### src/rtl/program_launcher_pkg.sv
// Shared definitions for the program launcher.
// Holds the FSM state encoding, the program ID constants handed to the
// register file through program_selector, the parameter defaults, and a
// small helper for sizing counters.
package program_launcher_pkg;

  // FSM state encoding
  typedef logic [1:0] state_t;
  localparam state_t ST_IDLE = 2'd0;
  localparam state_t ST_HOLD = 2'd1;
  localparam state_t ST_RUN  = 2'd2;

  // Program IDs as seen on program_selector (request bit i -> ID i+1)
  localparam int PROG_NONE  = 0;
  localparam int PROG_FIB   = 1;
  localparam int PROG_SORT  = 2;
  localparam int PROG_SAVE  = 3;
  localparam int PROG_LOAD  = 4;
  localparam int PROG_PUSHA = 5;

  // Parameter defaults
  localparam int DEF_NUM_PROGS      = 5;
  localparam int DEF_HOLD_CYCLES    = 2;
  localparam int DEF_TIMEOUT_CYCLES = 1024;

  function automatic int max_int(input int a, input int b);
    return (a > b) ? a : b;
  endfunction

endpackage

### src/rtl/program_launcher_if.sv
// Handshake bundle between the program launcher and its surroundings.
// Ports:
//   req              requester -> launcher, level requests, one bit per program
//   proc_done        processor -> launcher, completion of the launched program
//   program_selector launcher -> processor, 0 = none, else program ID
//   launch           launcher -> processor, one-cycle pulse at launch start
//   busy             launcher status, high whenever not idle
//   pending          launcher status, queued requests not yet served
//   timeout          launcher status, one-cycle pulse on RUN abort
// Modports: master = requester/processor side, slave = the launcher itself.
interface program_launcher_if #(
  parameter int NUM_PROGS = 5
);

  logic [NUM_PROGS-1:0] req;
  logic                 proc_done;
  logic [31:0]          program_selector;
  logic                 launch;
  logic                 busy;
  logic [NUM_PROGS-1:0] pending;
  logic                 timeout;

  modport master (
    output req, proc_done,
    input  program_selector, launch, busy, pending, timeout
  );

  modport slave (
    input  req, proc_done,
    output program_selector, launch, busy, pending, timeout
  );

endinterface

### src/rtl/program_launcher_prio_pick.sv
// Combinational lowest-index-first picker.
// Ports:
//   vec   input  NUM_PROGS  candidate bits
//   idx   output IDX_W      index of the lowest set bit (0 when none set)
//   valid output 1          high when any bit of vec is set
module prio_pick #(
  parameter int NUM_PROGS = 5,
  parameter int IDX_W     = (NUM_PROGS > 1) ? $clog2(NUM_PROGS) : 1
) (
  input  logic [NUM_PROGS-1:0] vec,
  output logic [IDX_W-1:0]     idx,
  output logic                 valid
);

  // Scan from the top down so the last hit, the lowest index, wins
  always_comb begin
    idx   = '0;
    valid = 1'b0;
    for (int i = NUM_PROGS - 1; i >= 0; i--) begin
      if (vec[i]) begin
        idx   = IDX_W'(i);
        valid = 1'b1;
      end
    end
  end

endmodule

### src/rtl/program_launcher.sv
// Program launcher: turns level requests into queued, one-at-a-time program
// launches. A launch drives program_selector with the program ID for
// HOLD_CYCLES cycles (the processor copy window), then waits in RUN for
// proc_done or aborts after TIMEOUT_CYCLES cycles.
// Ports:
//   clock    system clock, rising edge
//   reset_n  asynchronous active-low reset
//   bus      program_launcher_if.slave (req, proc_done in; selector,
//            launch, busy, pending, timeout out)
module program_launcher
  import program_launcher_pkg::*;
#(
  parameter int NUM_PROGS      = DEF_NUM_PROGS,
  parameter int HOLD_CYCLES    = DEF_HOLD_CYCLES,
  parameter int TIMEOUT_CYCLES = DEF_TIMEOUT_CYCLES
) (
  input  logic               clock,
  input  logic               reset_n,
  program_launcher_if.slave  bus
);

  localparam int CNT_W = $clog2(max_int(HOLD_CYCLES, TIMEOUT_CYCLES)) + 1;
  localparam int IDX_W = (NUM_PROGS > 1) ? $clog2(NUM_PROGS) : 1;

  state_t               state_q, state_d;
  logic [NUM_PROGS-1:0] req_q;
  logic [NUM_PROGS-1:0] pending_q, pending_d;
  logic [CNT_W-1:0]     cnt_q, cnt_d;
  logic [31:0]          sel_q, sel_d;
  logic                 launch_q, launch_d;
  logic                 timeout_q, timeout_d;

  logic [NUM_PROGS-1:0] rise;
  logic [NUM_PROGS-1:0] clear;
  logic [IDX_W-1:0]     pick_idx;
  logic                 pick_valid;

  prio_pick #(
    .NUM_PROGS (NUM_PROGS),
    .IDX_W     (IDX_W)
  ) u_pick (
    .vec   (pending_q),
    .idx   (pick_idx),
    .valid (pick_valid)
  );

  always_comb begin
    rise      = bus.req & ~req_q;
    clear     = '0;
    state_d   = state_q;
    cnt_d     = cnt_q;
    sel_d     = sel_q;
    launch_d  = 1'b0;
    timeout_d = 1'b0;

    case (state_q)
      ST_IDLE: begin
        sel_d = '0;
        if (pick_valid) begin
          clear    = NUM_PROGS'(1) << pick_idx;
          sel_d    = 32'(pick_idx) + 32'd1;
          launch_d = 1'b1;
          cnt_d    = '0;
          state_d  = ST_HOLD;
        end
      end
      ST_HOLD: begin
        // proc_done is deliberately not looked at here
        if (cnt_q == CNT_W'(HOLD_CYCLES - 1)) begin
          sel_d   = '0;
          cnt_d   = '0;
          state_d = ST_RUN;
        end else begin
          cnt_d = cnt_q + 1'b1;
        end
      end
      ST_RUN: begin
        sel_d = '0;
        // Completion is checked first so it beats a coinciding expiry
        if (bus.proc_done) begin
          cnt_d   = '0;
          state_d = ST_IDLE;
        end else if (cnt_q == CNT_W'(TIMEOUT_CYCLES - 1)) begin
          timeout_d = 1'b1;
          cnt_d     = '0;
          state_d   = ST_IDLE;
        end else begin
          cnt_d = cnt_q + 1'b1;
        end
      end
      default: begin
        sel_d   = '0;
        cnt_d   = '0;
        state_d = ST_IDLE;
      end
    endcase

    // A fresh edge on the bit being served keeps it pending
    pending_d = (pending_q & ~clear) | rise;
  end

  always_ff @(posedge clock or negedge reset_n) begin
    if (!reset_n) begin
      state_q   <= ST_IDLE;
      req_q     <= '0;
      pending_q <= '0;
      cnt_q     <= '0;
      sel_q     <= '0;
      launch_q  <= 1'b0;
      timeout_q <= 1'b0;
    end else begin
      state_q   <= state_d;
      req_q     <= bus.req;
      pending_q <= pending_d;
      cnt_q     <= cnt_d;
      sel_q     <= sel_d;
      launch_q  <= launch_d;
      timeout_q <= timeout_d;
    end
  end

  assign bus.program_selector = sel_q;
  assign bus.launch           = launch_q;
  assign bus.busy             = (state_q != ST_IDLE);
  assign bus.pending          = pending_q;
  assign bus.timeout          = timeout_q;

endmodule

### src/flat_wrapper.sv
// flat-port wrapper written by rule: the top's interface ports become plain ports
module program_launcher_flat import program_launcher_pkg::*;
#(
  parameter int NUM_PROGS      = DEF_NUM_PROGS,
  parameter int HOLD_CYCLES    = DEF_HOLD_CYCLES,
  parameter int TIMEOUT_CYCLES = DEF_TIMEOUT_CYCLES
)
  (clock, reset_n, bus_req, bus_proc_done, bus_program_selector, bus_launch, bus_busy, bus_pending, bus_timeout);
  program_launcher_if #(.NUM_PROGS(NUM_PROGS)) bus_i ();
  input  logic clock;
  input  logic reset_n;
  input wire logic [$bits(bus_i.req)-1:0] bus_req;
  input wire logic [$bits(bus_i.proc_done)-1:0] bus_proc_done;
  output wire logic [$bits(bus_i.program_selector)-1:0] bus_program_selector;
  output wire logic [$bits(bus_i.launch)-1:0] bus_launch;
  output wire logic [$bits(bus_i.busy)-1:0] bus_busy;
  output wire logic [$bits(bus_i.pending)-1:0] bus_pending;
  output wire logic [$bits(bus_i.timeout)-1:0] bus_timeout;
  assign bus_i.req = bus_req;
  assign bus_i.proc_done = bus_proc_done;
  assign bus_program_selector = bus_i.program_selector;
  assign bus_launch = bus_i.launch;
  assign bus_busy = bus_i.busy;
  assign bus_pending = bus_i.pending;
  assign bus_timeout = bus_i.timeout;
  program_launcher #(.NUM_PROGS(NUM_PROGS), .HOLD_CYCLES(HOLD_CYCLES), .TIMEOUT_CYCLES(TIMEOUT_CYCLES)) u_core (.clock(clock), .reset_n(reset_n), .bus(bus_i));
endmodule
### config.mk
export PLATFORM = asap7
export DESIGN_NAME = program_launcher_flat
export DESIGN_NICKNAME = d
export VERILOG_FILES = /design/src/rtl/program_launcher_pkg.sv /design/src/rtl/program_launcher_if.sv /design/src/rtl/program_launcher_prio_pick.sv /design/src/rtl/program_launcher.sv /design/src/flat_wrapper.sv
export SDC_FILE = /design/constraint.sdc
export NUM_CORES = 1
export LEC_CHECK = 0
export BUFFER_PORTS_ARGS = -buffer_cell BUFx2_ASAP7_75t_R
export CORE_MARGIN = 3
export CORE_UTILIZATION = 30
export CORNER = BC
export CTS_BUF_LIST = BUFx2_ASAP7_75t_R BUFx4_ASAP7_75t_R BUFx8_ASAP7_75t_R
export CTS_CLUSTER_DIAMETER = 8
export DETAILED_ROUTE_END_ITERATION = 10
export GPL_TIMING_DRIVEN = 0
export PLACE_DENSITY_LB_ADDON = 0.15
export SLEW_MARGIN = 20
export SYNTH_ARGS = -nofsm -noshare
export SYNTH_HDL_FRONTEND = slang
export SYNTH_SLANG_ARGS = --single-unit
### constraint.sdc
# times in ps, capacitances in fF
create_clock -name clock -period 230 [get_ports clock]
set_clock_uncertainty 20 [all_clocks]
set_input_delay 23 -clock clock [delete_from_list [all_inputs] [get_ports clock]]
set_output_delay 23 -clock clock [all_outputs]
set_load 1 [all_outputs]
==> results of run 1 <==
==> metrics by stage <==
stage	setup WS [ps]	cell area, µm²	total power, mW
2_1_floorplan	11.9	24.4	0.417
3_3_place_gp	1.66	27.5	0.477
3_5_place_dp	1.84	27.5	0.476
4_1_cts	0.384	29.6	0.564
5_1_grt	1.62	30.4	0.605
6_report	7.04	30.4	0.576
==> final timing paths <==
path | endpoint | slack (ps) | cells past startpoint
worst max-delay path | u_core.cnt_q[9]$_DFFE_PN0P_ | 7 | 6
worst min-delay path | u_core.cnt_q[9]$_DFFE_PN0P_ | 0.7 | 4
worst max register to register | u_core.cnt_q[9]$_DFFE_PN0P_ | 7 | 6
worst min register to register | u_core.bus.program_selector[2]$_DFFE_PN0P_ | 20 | 1
max in group asynchronous | u_core.bus.program_selector[0]$_DFFE_PN0P_ | 155 | 4
min in group clock | u_core.req_q[0]$_DFF_PN0_ | 5 | 5
==> cell usage in the layout (no fill, tap or decap), types with 2 or more instances in the layout <==
cell,n
BUFx3,10
AO21x1,9
TIELOx1,29
AO32x1,3
XNOR2x2,3
BUFx2,77
INVx1,24
TIEHIx1,28
OA21x2,4
NOR2x1,6
AND2x2,5
OR4x1,2
NAND2x1,6
AO22x1,3
OA211x2,5
AOI21x1,2
AO221x1,4
AND3x1,5
DFFASRHQNx1,28
NOR3x1,2
OR3x1,4
OR2x2,2
AND4x1,2
==> power groups by stage <==
stage / Clock, mW / Combinational, mW / Sequential (mW)
6_report: 0.0797 / 0.283 / 0.213
5_1_grt: 0.0853 / 0.304 / 0.216
4_1_cts: 0.0822 / 0.266 / 0.215
3_5_place_dp: 0 / 0.256 / 0.220
3_3_place_gp: 0 / 0.257 / 0.220
2_1_floorplan: 0 / 0.200 / 0.217
==> cell type report <==
| cell class | count | share of cell area |
|---|---|---|
| clock inverters | 1 | 0.00240 |
| flip-flops and latches | 28 | 0.349 |
| inverters | 24 | 0.0345 |
| tie cells | 57 | 0.0820 |
| multi-input cells | 74 | 0.261 |
| well taps | 60 | 0.0576 |
| plain buffers | 32 | 0.0772 |
| repair buffers | 52 | 0.129 |
| clock buffers | 3 | 0.00719 |
==> cell families after synthesis <==
family	share of synthesized area
other	0.00397
AOI/OAI and AO/OA	0.157
DFF	0.482
xor gates and xnor gates	0.0291
buffers and inverters	0.154
and+or+nand+nor	0.174
==> metal layers <==
layer	wire length [µm]	share of wire	track usage
M7	0	0	0
M2	170	0.33	0.0510
M3	237	0.47	0.0560
M4	66	0.13	0.0240
M6	0	0	0
M5	34	0.067	0.0100
==> worst reg2reg max path, stage delays in order (launching register included) <==
cell and delay [ps]:
DFFASRHQNx1 57, OR5x1 35, BUFx3 17, OR4x1 30
AND2x4 20, OR2x6 22, OA211x2 23
==> flip-flops by register name, indices dropped and copies added (netlist names) <==
name / cells
u_core.state_q: 2
u_core.cnt_q: 11
u_core.bus.timeout: 1
u_core.req_q: 5
u_core.bus.pending: 5
u_core.bus.launch: 1
u_core.bus.program_selector: 3
==> timing repair <==
action                                 4_1_cts  5_1_grt
hold buffers                                25        0
resized for setup                            0        1
setup endpoints to repair                    0        6
setup buffers                                0        9
endpoints found under the hold margin       40        0
==> results_dict.tcl, run 1 <==
set metrics [dict create \
    synth-seq-cells 28 \
    combPwrFrac 0.492 \
    grt_pass1_wl_um 767 \
    critPathMaxStageDelay_ps 57 \
    instances_no_fill 331 \
    wl_per_cell_um 1.53 \
    grt_pass1_vias 1503 \
    fmax_mhz 4490 \
    cts_root_buffer "BUFx2" \
    fin_crit_ps 223 \
    numCtsBuffers 3 \
    post-route-period-util 0.969 \
    syn_avg_cell_area_um2 0.138 \
    crit_required_ps 251 \
    critPathKind "reg2reg" \
    cp-start-kind "flop" \
    synth_top_cell_area_share 0.482 \
    worstPathArrival_ps 244 \
    power.internal_mw 0.348 \
    rows 30 \
    nNetsFinal 280 \
    antenna_left 0 \
    io_pins 48 \
    area_growth_pct 38.1 \
    async_flop_share 1.00 \
    fin_tns_setup_ps 0 \
    cts.sinks 28 \
    yosysMostFrequentCell "BUFx2" \
    seq_power_share 0.370 \
    slowest_stage "DFFASRHQNx1" \
    dp.cells 293 \
    cp_top_family "simple AND/OR/NAND/NOR gates" \
    clkPwrFrac 0.138 \
    setup_viol 0 \
    whs_ps 0.700 \
    ys_warn_count 1 \
    max_slew_margin 0.668 \
    yosys_most_used_dff "DFFASRHQNx1" \
    synthDistinctLibCells 29 \
    routed_wl_um 508 \
    dpl.hpwl_um 401 \
    drc_errors 0 \
    maxSlewViolCount 0 \
    place_congestion 0.526 \
    synthTopCellsByArea "DFFASRHQNx1 48%, BUFx2 10%, INVx1 4.8%, AO21x1 3.6%, AO221x1 2.6%" \
    num_vias 1611 \
    crit_path_end_kind "flop" \
    drt_iter0_markers 33 \
    antenna-diode-count 0 \
    ys_top_cells_by_count "31 x BUFx2, 28 x DFFASRHQNx1, 24 x INVx1" \
    post-route-util 0.440 \
    cts_buffer_depth 2 \
    cts_tree "built" \
    switchingPower_mw 0.227 \
    holdCritPathClass "in2async" \
    portBuffers 18 \
    hold_viol_final 0 \
    insertion_delay_ps 41 \
    grt-ovfl-total 0 \
    firstDrtPassIters 2 \
    coreArea_um2 69.1 \
    seq_area_um2 10.6 \
    multiInputGateArea_um2 7.93 \
    critPathMaxFanout 8 \
    cp.buffers_inverters 1 \
    status "completed" \
    crit_start "u_core.cnt_q[0]$_DFFE_PN0P_" \
    syn_inst 160 \
    drive_gt1_frac 0.410 \
    nFillCells 383 \
    viasPerCell 4.87 \
    worstReg2RegStart "u_core.cnt_q[0]$_DFFE_PN0P_" \
    power_density_nw_per_um2 18900 \
    rsz0062_at_grt "no" \
    grtUsageTotal 0.0287 \
    maxCapViolCount 0 \
    peakVddDrop_v 0.00532 \
    clk_pin_slew_ps 36 \
    p_sw_frac 0.395 \
    path_cells "OR5x1, BUFx3, OR4x1, AND2x4, OR2x6, OA211x2" \
    die_x_um 14.6 \
    synth_area_leader_cell "DFFASRHQNx1" \
    synth-seq-area-share 0.482 \
    die_y_um 14.6 \
    netlist_area_um2 22.0 \
    h-tree-depth 1 \
    tightest_slew_ps 106 \
    grt_max_degree 29 \
    die-area_um2 212 \
    p_leak_nw 15.2 \
    start_util 0.319 \
]
Note: power is estimated with default switching activity, not from simulation.
==> run 2, diff against run 1 <==
--- a/config.mk
+++ b/config.mk
@@ -7,7 +7,7 @@
 export LEC_CHECK = 0
 export BUFFER_PORTS_ARGS = -buffer_cell BUFx2_ASAP7_75t_R
 export CORE_MARGIN = 3
-export CORE_UTILIZATION = 30
+export CORE_UTILIZATION = 46
 export CORNER = BC
 export CTS_BUF_LIST = BUFx2_ASAP7_75t_R BUFx4_ASAP7_75t_R BUFx8_ASAP7_75t_R
 export CTS_CLUSTER_DIAMETER = 8
==> run 2 against run 1 <==
  * Via count grew 0.25%
  * Routed wire length is 0.59% higher
  * Die area decreased by 21%
  * Setup slack got worse by 1.8 ps
  * Register-to-register slack worse by 2 ps
  * Design area down 1.9%
  * Combinational power hardly changed
  * Core utilization rose by 23 points
  * Sequential share of layout area up 0.68 points
  * Critical path depth is the same
==> results_dict.tcl, run 2 (synthesis results as in run 1) <==
set metrics [dict create \
    drive_gt1_frac 0.401 \
    power_density_nw_per_um2 19600 \
    area_growth_pct 35.4 \
    die_x_um 12.9 \
    critPathMaxStageDelay_ps 56 \
    hold_viol_final 0 \
    fin_tns_setup_ps 0 \
    place_ws_ps 2.16 \
    tightest_slew_ps 89.7 \
    dpl.hpwl_um 392 \
    switchingPower_mw 0.224 \
    start_util 0.495 \
    combPwrFrac 0.483 \
    maxSlewViolCount 0 \
    largest_reg_flops 11 \
    peakVddDrop_v 0.00490 \
    routed_wl_um 511 \
    drt_iter0_markers 35 \
    status "completed" \
    totalPowerFinal_mw 0.586 \
    portBuffers 18 \
    cts_buffer_depth 2 \
    die_y_um 12.9 \
    worstPathArrival_ps 243 \
    power.internal_mw 0.362 \
    final_common_cell "BUFx2" \
    grt-ovfl-total 0 \
    insertion_delay_ps 38 \
    clk_pin_slew_ps 33 \
    nNetsFinal 276 \
    path_cells "OR5x1, BUFx3, OR4x1, AND2x4, OR2x6, OA211x2" \
    fin_crit_ps 225 \
    cp-start-kind "flop" \
    antenna-diode-count 0 \
    p_leak_nw 14.9 \
    grt_max_degree 29 \
    holdCritPathClass "in2reg" \
    whs_ps 1.75 \
    num_vias 1615 \
    p_sw_frac 0.382 \
    h-tree-depth 1 \
    grt_pass1_wl_um 773 \
    grt_pass1_vias 1531 \
    grtUsageTotal 0.0366 \
    cts.sinks 28 \
    die-area_um2 167 \
    post-route-util 0.671 \
    firstDrtPassIters 4 \
    top_register "u_core.cnt_q" \
    numCtsBuffers 3 \
    rows 24 \
    post-route-period-util 0.977 \
    crit_required_ps 249 \
    io_pins 48 \
    slowest_stage "DFFASRHQNx1" \
    final_cell_mix "76 x BUFx2, 29 x TIELOx1, 28 x DFFASRHQNx1, 28 x TIEHIx1, 24 x INVx1" \
    setup_viol 0 \
    coreArea_um2 44.4 \
    crit_path_end_kind "flop" \
    place_congestion 0.504 \
    seq_power_share 0.360 \
    drc_errors 0 \
    max_slew_margin 0.720 \
    clkPwrFrac 0.157 \
    wl_per_cell_um 1.62 \
    viasPerCell 5.13 \
    cts_root_buffer "BUFx2" \
    fin_ws_ps 5.21 \
    critPathMaxFanout 8 \
    antenna_left 0 \
    maxCapViolCount 0 \
    fmax_mhz 4450 \
    critPathKind "reg2reg" \
    cts_tree "built" \
]
==> run 2: critical path, delay by kind of cell (launching register included) <==
| kind | cells | cell delay (ps) |
|---|---|---|
| simple gates | 4 | 106 |
| flops | 1 | 56 |
| buf+inv | 1 | 18 |
| compound gates | 1 | 23 |
==> run 2: metrics by stage <==
stage	area, µm²	cells
floorplan	24.4	215
global placement	27.1	281
detailed placement	27.1	281
CTS	29.4	310
global route	29.8	315
finish	29.8	315
==> run 2: final timing paths <==
check,slack (ps),from,end,depth (start not counted)
min in group asynchronous,7,reset_n,u_core.cnt_q[5]$_DFFE_PN0P_,4
hold reg to reg,18,u_core.req_q[1]$_DFF_PN0_,u_core.bus.pending[1]$_DFF_PN0_,1
setup / recovery,5,u_core.cnt_q[3]$_DFFE_PN0P_,u_core.cnt_q[9]$_DFFE_PN0P_,6
hold / removal,2,bus_proc_done,u_core.bus.timeout$_DFF_PN0_,4
max in group asynchronous,160,reset_n,u_core.cnt_q[8]$_DFFE_PN0P_,4
setup reg to reg,5,u_core.cnt_q[3]$_DFFE_PN0P_,u_core.cnt_q[9]$_DFFE_PN0P_,6
==> run 2: layout make-up <==
cell class | instances | area (µm²)
Buffer | 32 | 2.35
Clock buffer | 4 | 0.394
Fill cell | 259 | 14.6
Inverter | 24 | 1.05
Multi-Input combinational cell | 74 | 7.93
Sequential cell | 28 | 10.6
Tap cell | 48 | 1.40
Tie cell | 57 | 2.49
Timing Repair Buffer | 48 | 3.59
==> run 2: timing repair <==
item	CTS	global route
endpoints found under the hold margin	40	0
endpoints found under the setup margin	3	8
gates resized for setup	0	1
hold buffers	24	0
setup buffers	1	5
pin swaps	0	1
==> run 2: metal layers <==
layer,GRT usage,up-vias,wire length (µm)
M1,-,657,-
M2,0.0712,836,173
M3,0.0668,97,234
M4,0.0287,25,80
M5,0.0134,0,23
M6,0,0,0
M7,0,-,0
==> run 2: power by group through the flow <==
stage	Combinational (mW)	Sequential [mW]	Clock, mW
floorplan	0.200	0.217	0
detailed placement	0.252	0.221	0
global route	0.300	0.214	0.0969
global placement	0.252	0.221	0
finish	0.283	0.211	0.0919
CTS	0.269	0.213	0.0927
==> run 3, diff against run 2 <==
--- a/config.mk
+++ b/config.mk
@@ -12,7 +12,6 @@
 export CTS_BUF_LIST = BUFx2_ASAP7_75t_R BUFx4_ASAP7_75t_R BUFx8_ASAP7_75t_R
 export CTS_CLUSTER_DIAMETER = 8
 export DETAILED_ROUTE_END_ITERATION = 10
-export GPL_TIMING_DRIVEN = 0
 export PLACE_DENSITY_LB_ADDON = 0.15
 export SLEW_MARGIN = 20
 export SYNTH_ARGS = -nofsm -noshare
==> run 3 against run 2 <==
  * Register-to-register slack better by 11 ps
  * Highest routed layer unchanged
  * Die area did not move
  * Core utilization fell by 5.0 points
  * Critical path depth unchanged
  * Sequential share of layout area rose by 2.9 points
  * Setup slack gained 11 ps
  * Largest power group unchanged
==> results_dict.tcl, run 3 (synthesis results as in run 1) <==
set metrics [dict create \
    dp.cells 257 \
    wl_m3_um 240 \
    cts_root_buffer "BUFx2" \
    crit_required_ps 239 \
    largest_reg_flops 11 \
    drive_gt1_frac 0.324 \
    critPathKind "reg2reg" \
    crit_path_end_kind "flop" \
    insertion_delay_ps 40 \
    cts.repair.resized 0 \
    fmax_mhz 4670 \
    clk_pin_slew_ps 38 \
    portBuffers 18 \
    h-tree-depth 1 \
    cts_hold_buf 25 \
    setup_viol 0 \
    power_density_nw_per_um2 20400 \
    cts.sinks 28 \
    io_pins 48 \
    grtUsageTotal 0.0367 \
    post-route-period-util 0.931 \
    hold_viol_final 0 \
    die-area_um2 167 \
    cp.buffers_inverters 1 \
    peakVddDrop_v 0.00512 \
    cts_buffer_depth 2 \
    crit_start "u_core.cnt_q[4]$_DFFE_PN0P_" \
    fin_ws_ps 15.9 \
    rsz0062_at_grt "no" \
    die_x_um 12.9 \
    grt_pass1_wl_um 776 \
    fin_tns_setup_ps 0 \
    drc_errors 0 \
    path_cells "OR5x1, BUFx3, NOR2x1, AND3x1, XNOR2x2, OA21x2" \
    fin_crit_ps 214 \
    worstReg2RegStart "u_core.cnt_q[4]$_DFFE_PN0P_" \
    fin_area_um2 27.6 \
    final_cell_mix "46 x BUFx2, 29 x TIELOx1, 28 x DFFASRHQNx1, 28 x TIEHIx1, 24 x INVx1" \
    max_slew_margin 0.704 \
    wl_m2_um 167 \
    place_ws_ps 19.5 \
    cts_tree "built" \
    coreArea_um2 44.4 \
    tightest_slew_ps 94.6 \
    routed_wl_um 514 \
    start_util 0.495 \
    place_congestion 0.514 \
    instances_no_fill 286 \
    maxCapViolCount 0 \
    die_y_um 12.9 \
    antenna_left 0 \
    slowest_stage "DFFASRHQNx1" \
    nNetsFinal 247 \
    whs_ps 5.57 \
    grt-ovfl-total 0 \
    wl_per_cell_um 1.80 \
    antenna-diode-count 0 \
    totalPowerFinal_mw 0.564 \
    critPathMaxStageDelay_ps 58 \
    num_vias 1545 \
    area_growth_pct 25.4 \
    cp-start-kind "flop" \
    p_leak_nw 12.6 \
    worstHoldStart "bus_req[3]" \
    cp_top_family "simple AND/OR/NAND/NOR gates" \
    numCtsBuffers 3 \
    firstDrtPassIters 2 \
    final_common_cell "BUFx2" \
    dpl.hpwl_um 412 \
    viasPerCell 5.40 \
    status "completed" \
    nFillCells 237 \
    top_register "u_core.cnt_q" \
    drt_iter0_markers 22 \
    grt_pass1_vias 1542 \
    holdCritPathClass "in2reg" \
    dpl-instance-area_um2 25.5 \
    worstPathArrival_ps 224 \
    grt_max_degree 29 \
    maxSlewViolCount 0 \
    critPathMaxFanout 5 \
    rows 24 \
    post-route-util 0.621 \
    postCtsSetupRepairBufs 0 \
    m4RoutedLength_um 81 \
]
-- run 3: final cells by class --
class	count	area, µm²	area share
clock inverters	1	0.0729	0.00264
clock buffers	3	0.219	0.00792
flip-flops and latches	28	10.6	0.385
tie cells	57	2.49	0.0903
well taps	48	1.40	0.0507
repair buffers	51	3.83	0.139
multi-input cells	74	7.92	0.287
inverters	24	1.05	0.0380
-- run 3: routing by layer --
layer / share of wire / global-route usage
M7: 0 / 0
M4: 0.16 / 0.0311
M6: 0 / 0
M5: 0.047 / 0.0112
M3: 0.47 / 0.0723
M2: 0.32 / 0.0655
-- run 3: worst min-delay path: cells and delay by family --
| kind | cells | cell delay [ps] |
|---|---|---|
| buffers and inverters | 5 | 59 |
-- run 3: power by group --
group | internal (mW) | switching (mW)
Clock | 0.0207 | 0.0575
Combinational | 0.129 | 0.145
Sequential | 0.188 | 0.0241
-- run 3: worst paths after layout --
check / endpoint / slack, ps / cells past startpoint
worst max register to register: u_core.cnt_q[7]$_DFFE_PN0P_ / 16 / 6
worst max-delay path: u_core.cnt_q[7]$_DFFE_PN0P_ / 16 / 6
worst min-delay path: u_core.req_q[3]$_DFF_PN0_ / 6 / 5
worst min register to register: u_core.bus.program_selector[2]$_DFFE_PN0P_ / 20 / 1
min in group asynchronous: u_core.cnt_q[9]$_DFFE_PN0P_ / 6 / 4
max in group asynchronous: u_core.cnt_q[0]$_DFFE_PN0P_ / 158 / 4
